===== config.mk =====
export PLATFORM = ihp-sg13g2
export DESIGN_NAME = fft_peak_finder
export DESIGN_NICKNAME = d
export VERILOG_FILES = /design/src/rtl/fft_peak_finder.sv
export SDC_FILE = /design/constraint.sdc
export NUM_CORES = 1
export LEC_CHECK = 0
export BUFFER_PORTS_ARGS = -buffer_cell sg13g2_buf_2
export CORE_MARGIN = 20
export CORE_UTILIZATION = 51
export CTS_CLUSTER_SIZE = 7
export DETAILED_ROUTE_END_ITERATION = 10
export HOLD_SLACK_MARGIN = 0.03
export PLACE_DENSITY = 0.67
export SLEW_MARGIN = 20
export SYNTH_ARGS = -nofsm -noshare
export SYNTH_HDL_FRONTEND = slang
export SYNTH_SLANG_ARGS = --single-unit

===== constraint.sdc =====
create_clock -name ad_clk -period 10.6 [get_ports ad_clk]
set_input_delay 2.12 -clock ad_clk [delete_from_list [all_inputs] [get_ports ad_clk]]
set_output_delay 2.12 -clock ad_clk [all_outputs]
set_load 0.05 [all_outputs]

===== src/rtl/fft_peak_finder.sv =====
// Squared-magnitude pipeline over a streamed FFT frame: writes a saturated 8-bit
// spectrum to the display RAM and reports the peak bin of the lower half.
module fft_peak_finder #(
  parameter int FFT_LEN     = 256,
  parameter int DATA_W      = 16,
  parameter int SCALE_SHIFT = 22
) (
  input  logic                       ad_clk,
  input  logic                       sys_rst_n,
  input  logic [2*DATA_W-1:0]        m_axis_data_tdata,
  input  logic                       m_axis_data_tvalid,
  input  logic                       m_axis_data_tlast,
  output logic                       m_axis_data_tready,
  output logic                       fft_ram_wr_en,
  output logic [$clog2(FFT_LEN)-1:0] fft_ram_waddr,
  output logic [7:0]                 fft_ram_wdata,
  output logic [$clog2(FFT_LEN)-1:0] ram_waddr_max,
  output logic                       fft_done,
  output logic                       frame_err
);
  localparam int AW = $clog2(FFT_LEN);
  localparam int MW = 2 * DATA_W;
  localparam logic [1:0] ST_IDLE   = 2'd0;
  localparam logic [1:0] ST_RECV   = 2'd1;
  localparam logic [1:0] ST_FINISH = 2'd2;
  localparam logic [AW-1:0] LAST_BIN = AW'(FFT_LEN - 1);
  localparam logic [AW-1:0] HALF_BIN = AW'(FFT_LEN / 2);

  logic [1:0]           state_q, state_d;
  logic [AW-1:0]        bin_q, bin_d;
  logic [1:0]           fin_cnt_q, fin_cnt_d;
  logic                 err_q, err_d;
  logic                 done_q, done_d;
  logic [AW-1:0]        max_q, max_d;
  logic                 s1_vld_q, s1_vld_d, s1_pk_q, s1_pk_d;
  logic [AW-1:0]        s1_bin_q, s1_bin_d;
  logic signed [DATA_W-1:0] s1_re_q, s1_re_d, s1_im_q, s1_im_d;
  logic                 s2_vld_q, s2_vld_d, s2_pk_q, s2_pk_d;
  logic [AW-1:0]        s2_bin_q, s2_bin_d;
  logic [MW-1:0]        s2_re_sq_q, s2_re_sq_d, s2_im_sq_q, s2_im_sq_d;
  logic                 wr_en_q, wr_en_d;
  logic [AW-1:0]        waddr_q, waddr_d;
  logic [7:0]           wdata_q, wdata_d;
  logic [AW-1:0]        pk_idx_q, pk_idx_d;
  logic [MW-1:0]        pk_mag_q, pk_mag_d;

  logic                 hs, is_last, early, pk_rst;
  logic signed [MW-1:0] re_x, im_x;
  logic [MW-1:0]        mag, scaled;

  // A beat transfers on any cycle where tvalid && tready; tready is low only while draining.
  assign m_axis_data_tready = (state_q != ST_FINISH);
  assign hs      = m_axis_data_tvalid && m_axis_data_tready;
  assign is_last = (bin_q == LAST_BIN);
  assign early   = hs && m_axis_data_tlast && !is_last;

  always_comb begin
    state_d   = state_q;
    bin_d     = bin_q;
    fin_cnt_d = fin_cnt_q;
    done_d    = 1'b0;
    max_d     = max_q;
    pk_rst    = 1'b0;
    err_d     = hs && (m_axis_data_tlast != is_last);
    case (state_q)
      ST_IDLE, ST_RECV: begin
        if (hs) begin
          pk_rst = (state_q == ST_IDLE);
          if (early) begin
            state_d = ST_IDLE;
            bin_d   = '0;
          end else if (is_last) begin
            state_d   = ST_FINISH;
            bin_d     = '0;
            fin_cnt_d = 2'd0;
          end else begin
            state_d = ST_RECV;
            bin_d   = bin_q + AW'(1);
          end
        end
      end
      ST_FINISH: begin
        fin_cnt_d = fin_cnt_q + 2'd1;
        if (fin_cnt_q == 2'd2) begin
          state_d   = ST_IDLE;
          fin_cnt_d = 2'd0;
          done_d    = 1'b1;
          max_d     = pk_idx_q;
        end
      end
      default: state_d = ST_IDLE;
    endcase
  end

  // Abort clears the peak-candidate flags of in-flight beats so a stale frame
  // cannot disturb the next frame's search; its RAM writes still complete.
  always_comb begin
    s1_vld_d   = hs;
    s1_pk_d    = hs && !early && (bin_q != '0) && (bin_q < HALF_BIN);
    s1_bin_d   = bin_q;
    s1_re_d    = m_axis_data_tdata[DATA_W-1:0];
    s1_im_d    = m_axis_data_tdata[MW-1:DATA_W];
    re_x       = MW'(s1_re_q);
    im_x       = MW'(s1_im_q);
    s2_vld_d   = s1_vld_q;
    s2_pk_d    = s1_pk_q && !early;
    s2_bin_d   = s1_bin_q;
    s2_re_sq_d = re_x * re_x;
    s2_im_sq_d = im_x * im_x;
    mag        = s2_re_sq_q + s2_im_sq_q;
    scaled     = mag >> SCALE_SHIFT;
    wr_en_d    = s2_vld_q;
    waddr_d    = s2_bin_q;
    wdata_d    = (scaled > MW'(255)) ? 8'hff : scaled[7:0];
    pk_idx_d   = pk_idx_q;
    pk_mag_d   = pk_mag_q;
    if (pk_rst) begin
      pk_idx_d = AW'(1);
      pk_mag_d = '0;
    end else if (s2_vld_q && s2_pk_q && (mag > pk_mag_q)) begin
      pk_idx_d = s2_bin_q;
      pk_mag_d = mag;
    end
  end

  always_ff @(posedge ad_clk or negedge sys_rst_n) begin
    if (!sys_rst_n) begin
      state_q    <= ST_IDLE;
      bin_q      <= '0;
      fin_cnt_q  <= '0;
      err_q      <= 1'b0;
      done_q     <= 1'b0;
      max_q      <= AW'(1);
      s1_vld_q   <= 1'b0;
      s1_pk_q    <= 1'b0;
      s1_bin_q   <= '0;
      s1_re_q    <= '0;
      s1_im_q    <= '0;
      s2_vld_q   <= 1'b0;
      s2_pk_q    <= 1'b0;
      s2_bin_q   <= '0;
      s2_re_sq_q <= '0;
      s2_im_sq_q <= '0;
      wr_en_q    <= 1'b0;
      waddr_q    <= '0;
      wdata_q    <= '0;
      pk_idx_q   <= AW'(1);
      pk_mag_q   <= '0;
    end else begin
      state_q    <= state_d;
      bin_q      <= bin_d;
      fin_cnt_q  <= fin_cnt_d;
      err_q      <= err_d;
      done_q     <= done_d;
      max_q      <= max_d;
      s1_vld_q   <= s1_vld_d;
      s1_pk_q    <= s1_pk_d;
      s1_bin_q   <= s1_bin_d;
      s1_re_q    <= s1_re_d;
      s1_im_q    <= s1_im_d;
      s2_vld_q   <= s2_vld_d;
      s2_pk_q    <= s2_pk_d;
      s2_bin_q   <= s2_bin_d;
      s2_re_sq_q <= s2_re_sq_d;
      s2_im_sq_q <= s2_im_sq_d;
      wr_en_q    <= wr_en_d;
      waddr_q    <= waddr_d;
      wdata_q    <= wdata_d;
      pk_idx_q   <= pk_idx_d;
      pk_mag_q   <= pk_mag_d;
    end
  end

  assign fft_ram_wr_en = wr_en_q;
  assign fft_ram_waddr = waddr_q;
  assign fft_ram_wdata = wdata_q;
  assign ram_waddr_max = max_q;
  assign fft_done      = done_q;
  assign frame_err     = err_q;
endmodule


==> metrics.yaml, run 1 <==
grt:
  grt_start_max_net_pins: 17
  antenna_found_initial: 1
  grt_first_pass_wirelength_um: 222300
  grt_pass1_vias: 35156
  grt_use_total_pct: 11.31
  grt_overflow: 0
setup_path:
  startpoint_type: "register"
  crit_buf_inv: 5
  path_max_fanout: 8
  cp_data_required_time_ns: 10.77
  cpPeakStageDelay_ns: 0.32
  cp_slowest_cell: "a221oi_1"
  end_kind: "register"
  cpMostUsedCell: "buf_1"
  critPathTopFamily: "compound AO/OA/AOI/OAI gates"
  worstPathArrival_ns: 4.94
  path_class: "reg -> reg"
drt:
  dr.max_layer_used: "Metal5"
  wire_per_inst_um: 26.25
  drc_errors: 0
  wl_metal4_um: 6717
  wl_metal2_um: 65870
  dr_wl_metal3_um: 69720
  vias: 36290
  vias_per_cell: 6.660
  final_antenna_net_count: 0
  drtIter0Drc: 1983
  drt_wl_total_um: 143000
  dr.pass1.iters: 5
sta:
  setup_tns_ns: 0
  fin_crit_sh_pct: 44.99
  hold_viol_final: 0
  max_freq_mhz: 209.7
  layout_setup_ws_ns: 5.831
  relSlewSlack_pct: 79.29
  finClkSkew_ns: 0.02577
  rsz0062_at_grt: "no"
  tightestPinTransition_ns: 0.5194
  min_period_ns: 4.769
  fanout_violations: 1
  drv_slew: 0
  setup_violations: 0
synth:
  syn_nets: 5661
  netlist_area_um2: 65980
  synth_area_per_cell_um2: 11.73
  synth.top_cell.area_share_pct: 14.39
  synth.top_cells.by_area: "xnor2_1 14%, dfrbpq_1 14%, o21ai_1 8.1%, nand2_1 6.8%, xor2_1 6.3%"
  syn_inst: 5625
  synth_seq_area_share_pct: 14.18
  ys.flop_type: "dfrbpq_1"
  yosys_warnings: 1
  synth_seq_cells: 191
  yosys.area.top_type: "xnor2_1"
  ys_types: 42
flow_run:
  drv_cap: 0
run_status:
  outcome: "complete, but fails checks"
  violations: "max-fanout violations"
cts:
  cts_setup_buffers: 0
  clk_path_buf_depth: 3
  tritoncts: "done"
  cts.clk_slew.worst_paths_ns: 0.03
  cts_root_buffer: "buf_16"
  cts_buffers: 49
  cts_hold_buf: 0
  cts_resized: 0
  h-tree-depth: 5
  clock_latency_ns: 0.32
  cts_sinks: 191
pwr:
  powerDensity_nw_per_um2: 118.8
  p_leak_uw: 4.231
  totalPowerFinal_uw: 7611
  peakVddDrop_v: 0.01108
finish:
  final_net_count: 5486
  drive_gt1_share_pct: 3.560
  register_area_um2: 9357
  fillCellCount: 7963
  insertedDiodeCount: 0
  multi_input_area_um2: 48440
  syn_to_final_growth_pct: -2.929
  utilization_pct: 50.14
floorplanning:
  die_y_um: 399.7
  rows: 94
  dieArea_um2: 159700
  die_w_um: 399.7
  ios: 64
  tap-cell-count: 0
  initial_core_util_pct: 51.65
  coreArea_um2: 127700
hold_path:
  min_path_type: "reg -> reg"
placement:
  place_ws_ns: 5.912
  globalplace.congestion: 0.5225
  dpl.hpwl_um: 117200
  port-buffer-count: 63
routing by layer:
metal	vias to the layer above	global-route usage [%]
Metal1	18558	-
Metal4	46	0.1158
Metal3	1119	20.19
Metal5	-	0.1275
Metal2	16567	25.20
through the flow:
stage,hold slack (ns),cells,area (um2)
floorplan,0.1836,5625,65980
global placement,0.1839,5399,61820
detailed placement,0.1845,5399,61820
CTS,0.09517,5449,64050
global route,0.1126,5449,64050
finish,0.1751,5449,64050
report_power, final:
| group | internal, uW | switching [uW] | total [uW] |
|---|---|---|---|
| logic | 2060 | 3130 | 5190 |
| clock network | 671 | 298 | 972 |
| registers | 1330 | 114 | 1450 |
cells by family (layout without fill, tap and decap cells):
family,count (synthesis),count (layout),share of synthesized area (%)
and+or+nand+nor,2214,2214,28.97
muxes,93,93,2.648
xor gates and xnor gates,942,942,20.73
AOI/OAI and AO/OA,1387,1387,21.08
buffers and inverters,798,622,12.40
DFF,191,191,14.18
worst register-to-register path: cells and delay by family (launching register included):
family / cells / stage delay [ns]
AOI/OAI and AO/OA: 10 / 1.49
xor gates and xnor gates: 3 / 0.48
buffers and inverters: 5 / 1.13
DFF: 1 / 0.27
and+or+nand+nor: 9 / 1.28
state kept, by name (all words and copies together), names as in the netlist, 16 cells and up:
signal      flops
s1_im_q        16
pk_mag_q       32
s1_re_q        16
s2_re_sq_q     30
s2_im_sq_q     30
layout by cell type, fill, tap and decap left out, types with 158 or more instances in the layout:
cell type	count
a22oi_1	158
o21ai_1	586
a21oi_1	403
dfrbpq_1	191
xnor2_1	654
buf_1	360
nand2_1	620
nand3_1	169
nor2_1	457
and2_1	168
xor2_1	288
layout make-up:
| type | instances | area share, % |
|---|---|---|
| repair buffers | 423 | 4.972 |
| clock buffers | 49 | 3.470 |
| multi-input cells | 4636 | 75.64 |
| inverters | 149 | 1.303 |
| clock inverters | 1 | 0.008499 |
| flip-flops and latches | 191 | 14.61 |
cell usage after synthesis, types with 64 or more instances:
| cell | n |
|---|---|
| xnor2_1 | 654 |
| nand2_1 | 620 |
| o21ai_1 | 586 |
| nor2_1 | 457 |
| a21oi_1 | 403 |
| buf_1 | 337 |
| xor2_1 | 288 |
| dfrbpq_1 | 191 |
| nand3_1 | 169 |
| and2_1 | 168 |
| a22oi_1 | 158 |
| buf_2 | 149 |
| nand2b_1 | 147 |
| a21o_1 | 145 |
| inv_1 | 136 |
| nor3_1 | 125 |
| nor2b_1 | 106 |
| or2_1 | 105 |
| mux2_1 | 90 |
| nand4_1 | 88 |
| buf_8 | 86 |
| a221oi_1 | 80 |
| buf_4 | 64 |
path summary, 6_finish.rpt:
path                                  endpoint         from  slack, ns  cells past startpoint
max in group asynchronous          pk_idx_q[2]    sys_rst_n       6.98                      7
worst min-delay path               s2_bin_q[2]  s1_bin_q[2]       0.18                      0
worst max-delay path            s2_re_sq_q[28]   s1_re_q[2]       5.83                     27
worst max register to register  s2_re_sq_q[28]   s1_re_q[2]       5.83                     27
worst min register to register     s2_bin_q[2]  s1_bin_q[2]       0.18                      0
min in group asynchronous           s1_im_q[9]    sys_rst_n       2.05                      1
Note: power is estimated with default switching activity, not from simulation.
==> run 2, diff against run 1 <==
==> constraint.sdc (replaced) <==
create_clock -name ad_clk -period 4.9 [get_ports ad_clk]
set_input_delay 0.98 -clock ad_clk [delete_from_list [all_inputs] [get_ports ad_clk]]
set_output_delay 0.98 -clock ad_clk [all_outputs]
set_load 0.05 [all_outputs]
==> run 2 against run 1 <==
Net effect:
- the run still ends with max-fanout violations unresolved
- first-iteration DRC count up 2.6%
- sequential power increased by 120%
- sequential share of layout area fell by 0.077 points
- final cell count grew 0.77%
- global-route usage rose by 0.061 points
- utilization grew 0.27 points
- die area did not move
- fmax rose by 5.3%
- combinational power rose by 120%
- non-clock buffer count rose by 42
==> metrics.yaml, run 2 (same netlist as run 1, synthesis figures left out) <==
run_status:
  outcome: "complete, but fails checks"  # unchanged
  violations: "max-fanout violations"  # unchanged
floorplanning:
  tap-cell-count: 0  # unchanged
  initial_core_util_pct: 51.65  # unchanged
  dieArea_um2: 159700  # unchanged
  die_y_um: 399.7  # unchanged
  die_w_um: 399.7  # unchanged
  coreArea_um2: 127700  # unchanged
  ios: 64  # unchanged
  rows: 94  # unchanged
grt:
  grt_pass1_vias: 35143  # was 35156
  grt_start_max_net_pins: 17  # unchanged
  antenna_found_initial: 0  # was 1
  grt_first_pass_wirelength_um: 222900  # was 222300 um
  grt_overflow: 0  # unchanged
  grt_use_total_pct: 11.37  # was 11.31%
sta:
  fanout_violations: 1  # unchanged
  tightestPinTransition_ns: 0.5327  # was 0.5194 ns
  relSlewSlack_pct: 78.75  # was 79.29%
  rsz0062_at_grt: "no"  # unchanged
  hold_viol_final: 0  # unchanged
  min_period_ns: 4.530  # was 4.769 ns
  max_freq_mhz: 220.8  # was 209.7 MHz
  fin_crit_sh_pct: 92.44  # was 44.99%
  drv_slew: 0  # unchanged
  setup_tns_ns: 0  # unchanged
  finClkSkew_ns: 0.05631  # was 0.02577 ns
  setup_violations: 0  # unchanged
  whs_ns: 0.1872  # was 0.1751 ns
drt:
  vias_per_cell: 6.666  # was 6.660
  dr.pass1.iters: 5  # unchanged
  wl_metal2_um: 66100  # was 65870 um
  wl_metal4_um: 6848  # was 6717 um
  vias: 36601  # was 36290
  drc_errors: 0  # unchanged
  final_antenna_net_count: 0  # unchanged
  dr_wl_metal3_um: 70210  # was 69720 um
  drt_wl_total_um: 143600  # was 143000 um
  drtIter0Drc: 2035  # was 1983
  wire_per_inst_um: 26.16  # was 26.25 um
finish:
  final_net_count: 5528  # was 5486
  utilization_pct: 50.40  # was 50.14%
  final_common_cell: "xnor2_1"  # unchanged
  mostFrequentLayoutCells: "654 x xnor2_1, 620 x nand2_1, 586 x o21ai_1"  # unchanged
  largest_reg_flops: 32  # unchanged
  regMostFlops: "pk_mag_q"  # unchanged
  insertedDiodeCount: 0  # unchanged
  drive_gt1_share_pct: 3.879  # was 3.560%
  top_regs: "pk_mag_q x32, s2_im_sq_q x30, s2_re_sq_q x30"  # unchanged
  design_area_um2: 64390  # was 64050 um2
  syn_to_final_growth_pct: -2.414  # was -2.929%
cts:
  h-tree-depth: 5  # unchanged
  clock_latency_ns: 0.34  # was 0.32 ns
  cts_sinks: 191  # unchanged
  clk_path_buf_depth: 3  # unchanged
  cts_buffers: 49  # unchanged
  cts_root_buffer: "buf_16"  # unchanged
  cts.clk_slew.worst_paths_ns: 0.03  # about the same
  tritoncts: "done"  # unchanged
setup_path:
  end_kind: "register"  # unchanged
  crit_buf_inv: 2  # was 5
  path_class: "reg -> reg"  # unchanged
  cpMostUsedCell: "xnor2_1"  # was buf_1
  critPathTopFamily: "simple AND/OR/NAND/NOR gates"  # was compound AO/OA/AOI/OAI gates
  worstPathArrival_ns: 4.70  # was 4.94 ns
  cp_slowest_cell: "nand3_1"  # was a221oi_1
  cp_data_required_time_ns: 5.07  # was 10.77 ns
  cpPeakStageDelay_ns: 0.46  # was 0.32 ns
  path_cells: "buf_1 -> a22oi_1 -> o21ai_1 -> buf_1 -> xnor2_1 -> and2_1 -> nor3_1 -> nor4_1 -> or4_1 -> xnor2_1 -> xnor2_1 -> o21ai_1 -> nand3_1 -> xnor2_1 -> a221oi_1 -> or2_1 -> or4_1 -> nand3b_1 -> a21o_1 -> a21oi_2 -> nor3_1 -> o21ai_1 -> xnor2_1"
  startpoint_type: "register"  # unchanged
  path_max_fanout: 8  # unchanged
pwr:
  totalPowerFinal_uw: 16530  # was 7611 uW
  comb_power_share_pct: 68.4  # was 68.2%
  switching_share_pct: 46.59  # was 46.51%
  p_leak_uw: 4.224  # was 4.231 uW
  pwr-share-seq_pct: 18.9  # was 19.0%
  switching_power_uw: 7703  # was 3540 uW
  pwr-share-clk_pct: 12.6  # was 12.8%
  powerDensity_nw_per_um2: 256.8  # was 118.8 nW/um2
  cell_internal_pwr_uw: 8826  # was 4067 uW
  peakVddDrop_v: 0.01621  # was 0.01108 V
placement:
  dpl_cell_area_um2: 62110  # was 61820 um2
  dpl.hpwl_um: 118700  # was 117200 um
  globalplace.congestion: 0.5258  # was 0.5225
  port-buffer-count: 63  # unchanged
hold_path:
  min_path_type: "reg -> reg"  # unchanged
flow_run:
  drv_cap: 0  # unchanged
-- run 2: final timing paths --
kind | startpoint | endpoint | slack [ns] | cells after the start
setup / recovery | s1_re_q[12] | s2_re_sq_q[29] | 0.37 | 23
hold / removal | s1_bin_q[1] | s2_bin_q[1] | 0.19 | 0
setup reg to reg | s1_re_q[12] | s2_re_sq_q[29] | 0.37 | 23
hold reg to reg | s1_bin_q[1] | s2_bin_q[1] | 0.19 | 0
max in group asynchronous | sys_rst_n | s1_bin_q[5] | 2.68 | 7
min in group asynchronous | sys_rst_n | s1_im_q[11] | 1.11 | 2
-- run 2: layout make-up --
class / instances / area, um2
Clock buffer: 49 / 2223
Inverter: 149 / 834.6
Multi-Input combinational cell: 4636 / 48440
Timing Repair Buffer: 465 / 3524
Clock inverter: 1 / 5.443
Sequential cell: 191 / 9357
Fill cell: 7903 / 63360
-- run 2: power by group through the flow --
stage | clock [uW] | sequential [uW] | combinational [uW]
global placement | 0 | 3140 | 10900
detailed placement | 0 | 3140 | 11100
CTS | 2110 | 3130 | 11200
floorplan | 0 | 3010 | 9450
finish | 2090 | 3130 | 11300
global route | 2190 | 3160 | 12500
-- run 2: routing by layer --
| layer | vias to the layer above | GRT usage, % | part of all wire, % |
|---|---|---|---|
| Metal2 | 16767 | 25.14 | 46 |
| Metal4 | 37 | 0.2684 | 4.8 |
| Metal5 | - | 0.05098 | 0.33 |
| Metal1 | 18656 | - | - |
| Metal3 | 1141 | 20.41 | 49 |
-- run 2: per-stage QoR --
step                      std cells  setup WS, ns
final                          5491        0.3705
after detailed placement       5435        0.4313
after CTS                      5485        0.4406
after global placement         5435        0.4409
after global routing           5491       0.02837
after floorplan                5625         1.481
-- run 2: what timing repair did --
action,4_1_cts,5_1_grt
setup buffers,0,6
resized for setup,0,0
setup endpoints to repair,0,2
hold buffers,0,0
==> run 3, diff against run 2 <==
--- a/config.mk
+++ b/config.mk
@@ -11,7 +11,7 @@
 export CTS_CLUSTER_SIZE = 7
 export DETAILED_ROUTE_END_ITERATION = 10
 export HOLD_SLACK_MARGIN = 0.03
-export PLACE_DENSITY = 0.67
+export PLACE_DENSITY = 0.69
 export SLEW_MARGIN = 20
 export SYNTH_ARGS = -nofsm -noshare
 export SYNTH_HDL_FRONTEND = slang
==> constraint.sdc (replaced) <==
create_clock -name ad_clk -period 4.1 [get_ports ad_clk]
set_input_delay 0.82 -clock ad_clk [delete_from_list [all_inputs] [get_ports ad_clk]]
set_output_delay 0.82 -clock ad_clk [all_outputs]
set_load 0.05 [all_outputs]
==> run 3 against run 2 <==
Net effect:
- the flow still finishes with violations (max-fanout violations)
- fmax is 16% higher
- wire length is 3.1% higher
- largest power group unchanged
- worst setup slack worse by 0.16 ns
==> metrics.yaml, run 3 (same netlist as run 1, synthesis figures left out) <==
pwr:
  switching_share_pct: 45.72  # was 46.59%
  comb_power_share_pct: 70.2  # was 68.4%
  totalPowerFinal_uw: 21020  # was 16530 uW
  cell_internal_pwr_uw: 11410  # was 8826 uW
  pwr-share-clk_pct: 12.0  # was 12.6%
  switching_power_uw: 9612  # was 7703 uW
  p_leak_uw: 4.030  # was 4.224 uW
  pwr-share-seq_pct: 17.8  # was 18.9%
  peakVddDrop_v: 0.01528  # was 0.01621 V
  powerDensity_nw_per_um2: 308.3  # was 256.8 nW/um2
grt:
  grt_overflow: 0  # unchanged
  grt_start_max_net_pins: 17  # unchanged
  antenna_found_initial: 0  # unchanged
  grt_first_pass_wirelength_um: 226800  # was 222900 um
  grt_use_total_pct: 11.50  # was 11.37%
  grt_pass1_vias: 35813  # was 35143
placement:
  globalplace.congestion: 0.5202  # was 0.5258
  dpl.hpwl_um: 119500  # was 118700 um
  port-buffer-count: 63  # unchanged
drt:
  drc_errors: 0  # unchanged
  vias_per_cell: 6.482  # was 6.666
  dr_wl_metal3_um: 69880  # was 70210 um
  vias: 38229  # was 36601
  drt_wl_total_um: 148000  # was 143600 um
  final_antenna_net_count: 0  # unchanged
  dr.pass1.iters: 5  # unchanged
  wl_metal2_um: 70510  # was 66100 um
  drtIter0Drc: 2309  # was 2035
  wire_per_inst_um: 25.10  # was 26.16 um
  wl_metal4_um: 7538  # was 6848 um
floorplanning:
  ios: 64  # unchanged
  rows: 94  # unchanged
  die_y_um: 399.7  # unchanged
  initial_core_util_pct: 51.65  # unchanged
  tap-cell-count: 0  # unchanged
  coreArea_um2: 127700  # unchanged
  dieArea_um2: 159700  # unchanged
  die_w_um: 399.7  # unchanged
sta:
  hold_viol_final: 0  # unchanged
  min_period_ns: 3.893  # was 4.530 ns
  relSlewSlack_pct: 81.50  # was 78.75%
  finClkSkew_ns: 0.03002  # was 0.05631 ns
  setup_violations: 0  # unchanged
  drv_slew: 0  # unchanged
  fanout_violations: 1  # unchanged
  max_freq_mhz: 256.9  # was 220.8 MHz
  fin_crit_sh_pct: 94.94  # was 92.44%
  tightestPinTransition_ns: 0.4638  # was 0.5327 ns
  rsz0062_at_grt: "yes"  # was no
  whs_ns: 0.1913  # was 0.1872 ns
finish:
  final_common_cell: "xnor2_1"  # unchanged
  regMostFlops: "pk_mag_q"  # unchanged
  drive_gt1_share_pct: 7.172  # was 3.879%
  mostFrequentLayoutCells: "654 x xnor2_1, 648 x buf_1, 607 x nand2_1"  # was 654 x xnor2_1, 620 x nand2_1, 586 x o21ai_1
  final_net_count: 5935  # was 5528
  multi_input_area_um2: 48680  # was 48440 um2
  insertedDiodeCount: 0  # unchanged
  fillCellCount: 7706  # was 7903
  syn_to_final_growth_pct: 3.360  # was -2.414%
  top_regs: "pk_mag_q x32, s2_im_sq_q x30, s2_re_sq_q x30"  # unchanged
  largest_reg_flops: 32  # unchanged
  register_area_um2: 9390  # was 9357 um2
hold_path:
  min_path_type: "reg -> reg"  # unchanged
  whs_path_depth: 0  # unchanged
run_status:
  violations: "max-fanout violations"  # unchanged
  outcome: "complete, but fails checks"  # unchanged
cts:
  clock_latency_ns: 0.32  # was 0.34 ns
  clk_path_buf_depth: 3  # unchanged
  cts_hold_buf: 0  # unchanged
  h-tree-depth: 5  # unchanged
  cts_sinks: 191  # unchanged
  cts_root_buffer: "buf_16"  # unchanged
  cts.clk_slew.worst_paths_ns: 0.03  # about the same
  cts_buffers: 49  # unchanged
  tritoncts: "done"  # unchanged
setup_path:
  path_class: "reg -> reg"  # unchanged
  end_kind: "register"  # unchanged
  path_max_fanout: 8  # unchanged
  cp_data_required_time_ns: 4.27  # was 5.07 ns
  worstPathArrival_ns: 4.07  # was 4.70 ns
  r2r_cells: 24  # was 23
  startpoint_type: "register"  # unchanged
flow_run:
  drv_cap: 0  # unchanged
run 3: cell types whose count changed in the layout (fill, tap and decap cells not counted), sizes merged:
cell  delta
buf    +407
run 3: per-layer routing:
metal   GRT usage, %  part of all wire [%]  up-vias
Metal1             -                     -    19488
Metal2         26.22                    48    17526
Metal3         20.07                    47     1194
Metal4        0.2815                   5.1       21
Metal5             0                 0.083        -
run 3: worst paths after layout:
kind                        startpoint             end  slack, ns
min                        s1_bin_q[5]     s2_bin_q[5]       0.19
max in group asynchronous    sys_rst_n     pk_mag_q[7]       2.26
max                         s1_re_q[2]  s2_re_sq_q[29]       0.21
min reg2reg                s1_bin_q[5]     s2_bin_q[5]       0.19
max reg2reg                 s1_re_q[2]  s2_re_sq_q[29]       0.21
min in group asynchronous    sys_rst_n     s1_im_q[13]       0.80
run 3: power by group through the flow:
stage	registers [uW]	logic, uW	clock network [uW]
2_1_floorplan	3600	11300	0
3_3_place_gp	3750	13400	0
3_5_place_dp	3750	13600	0
4_1_cts	3740	13700	2560
5_1_grt	3780	16200	2650
6_report	3740	14700	2530
run 3: critical path, stage by stage (launching register included):
cell and delay, ns:
dfrbpq_1 0.30, buf_2 0.19, buf_2 0.16, nand2_1 0.10, xor2_1 0.16, and3_1 0.21, nor3_1 0.07, o21ai_1 0.19
xnor2_1 0.22, xnor2_1 0.16, xnor2_1 0.19, xor2_1 0.16, xnor2_1 0.14, buf_1 0.14, xor2_1 0.20, and4_1 0.23
a221oi_1 0.09, a21o_1 0.15, or4_1 0.17, nand3b_1 0.05, a21o_1 0.12, a21oi_2 0.08, nor3_1 0.12, o21ai_1 0.10
xnor2_1 0.10
run 3: area by class of cell:
cell class	count	area share (%)
clock inverter	1	0.007982
sequential	191	13.77
clock buffer	49	3.259
multi-input combinational	4636	71.39
inverter	149	1.224
timing repair buffer	872	10.35
run 3: per-stage QoR:
stage | std cells | worst slack, ns | util (%) | setup TNS, ns | cell area (um2)
after floorplan | 5625 | 0.6807 | - | 0 | 65980
after global placement | 5625 | -0.02779 | 49.89 | -0.1507 | 63730
after detailed placement | 5625 | -0.1205 | 49.89 | -1.290 | 63730
after CTS | 5676 | 0.04166 | 51.64 | 0 | 65970
after global routing | 5898 | -0.08020 | 53.38 | -0.3704 | 68200
final | 5898 | 0.2074 | 53.38 | 0 | 68200
run 3: repair_timing:
action / 4_1_cts / 5_1_grt
gates resized for setup: 1 / 115
pin swaps: 1 / 152
cloned: 0 / 0
setup endpoints to repair: 20 / 62
setup buffers: 1 / 222
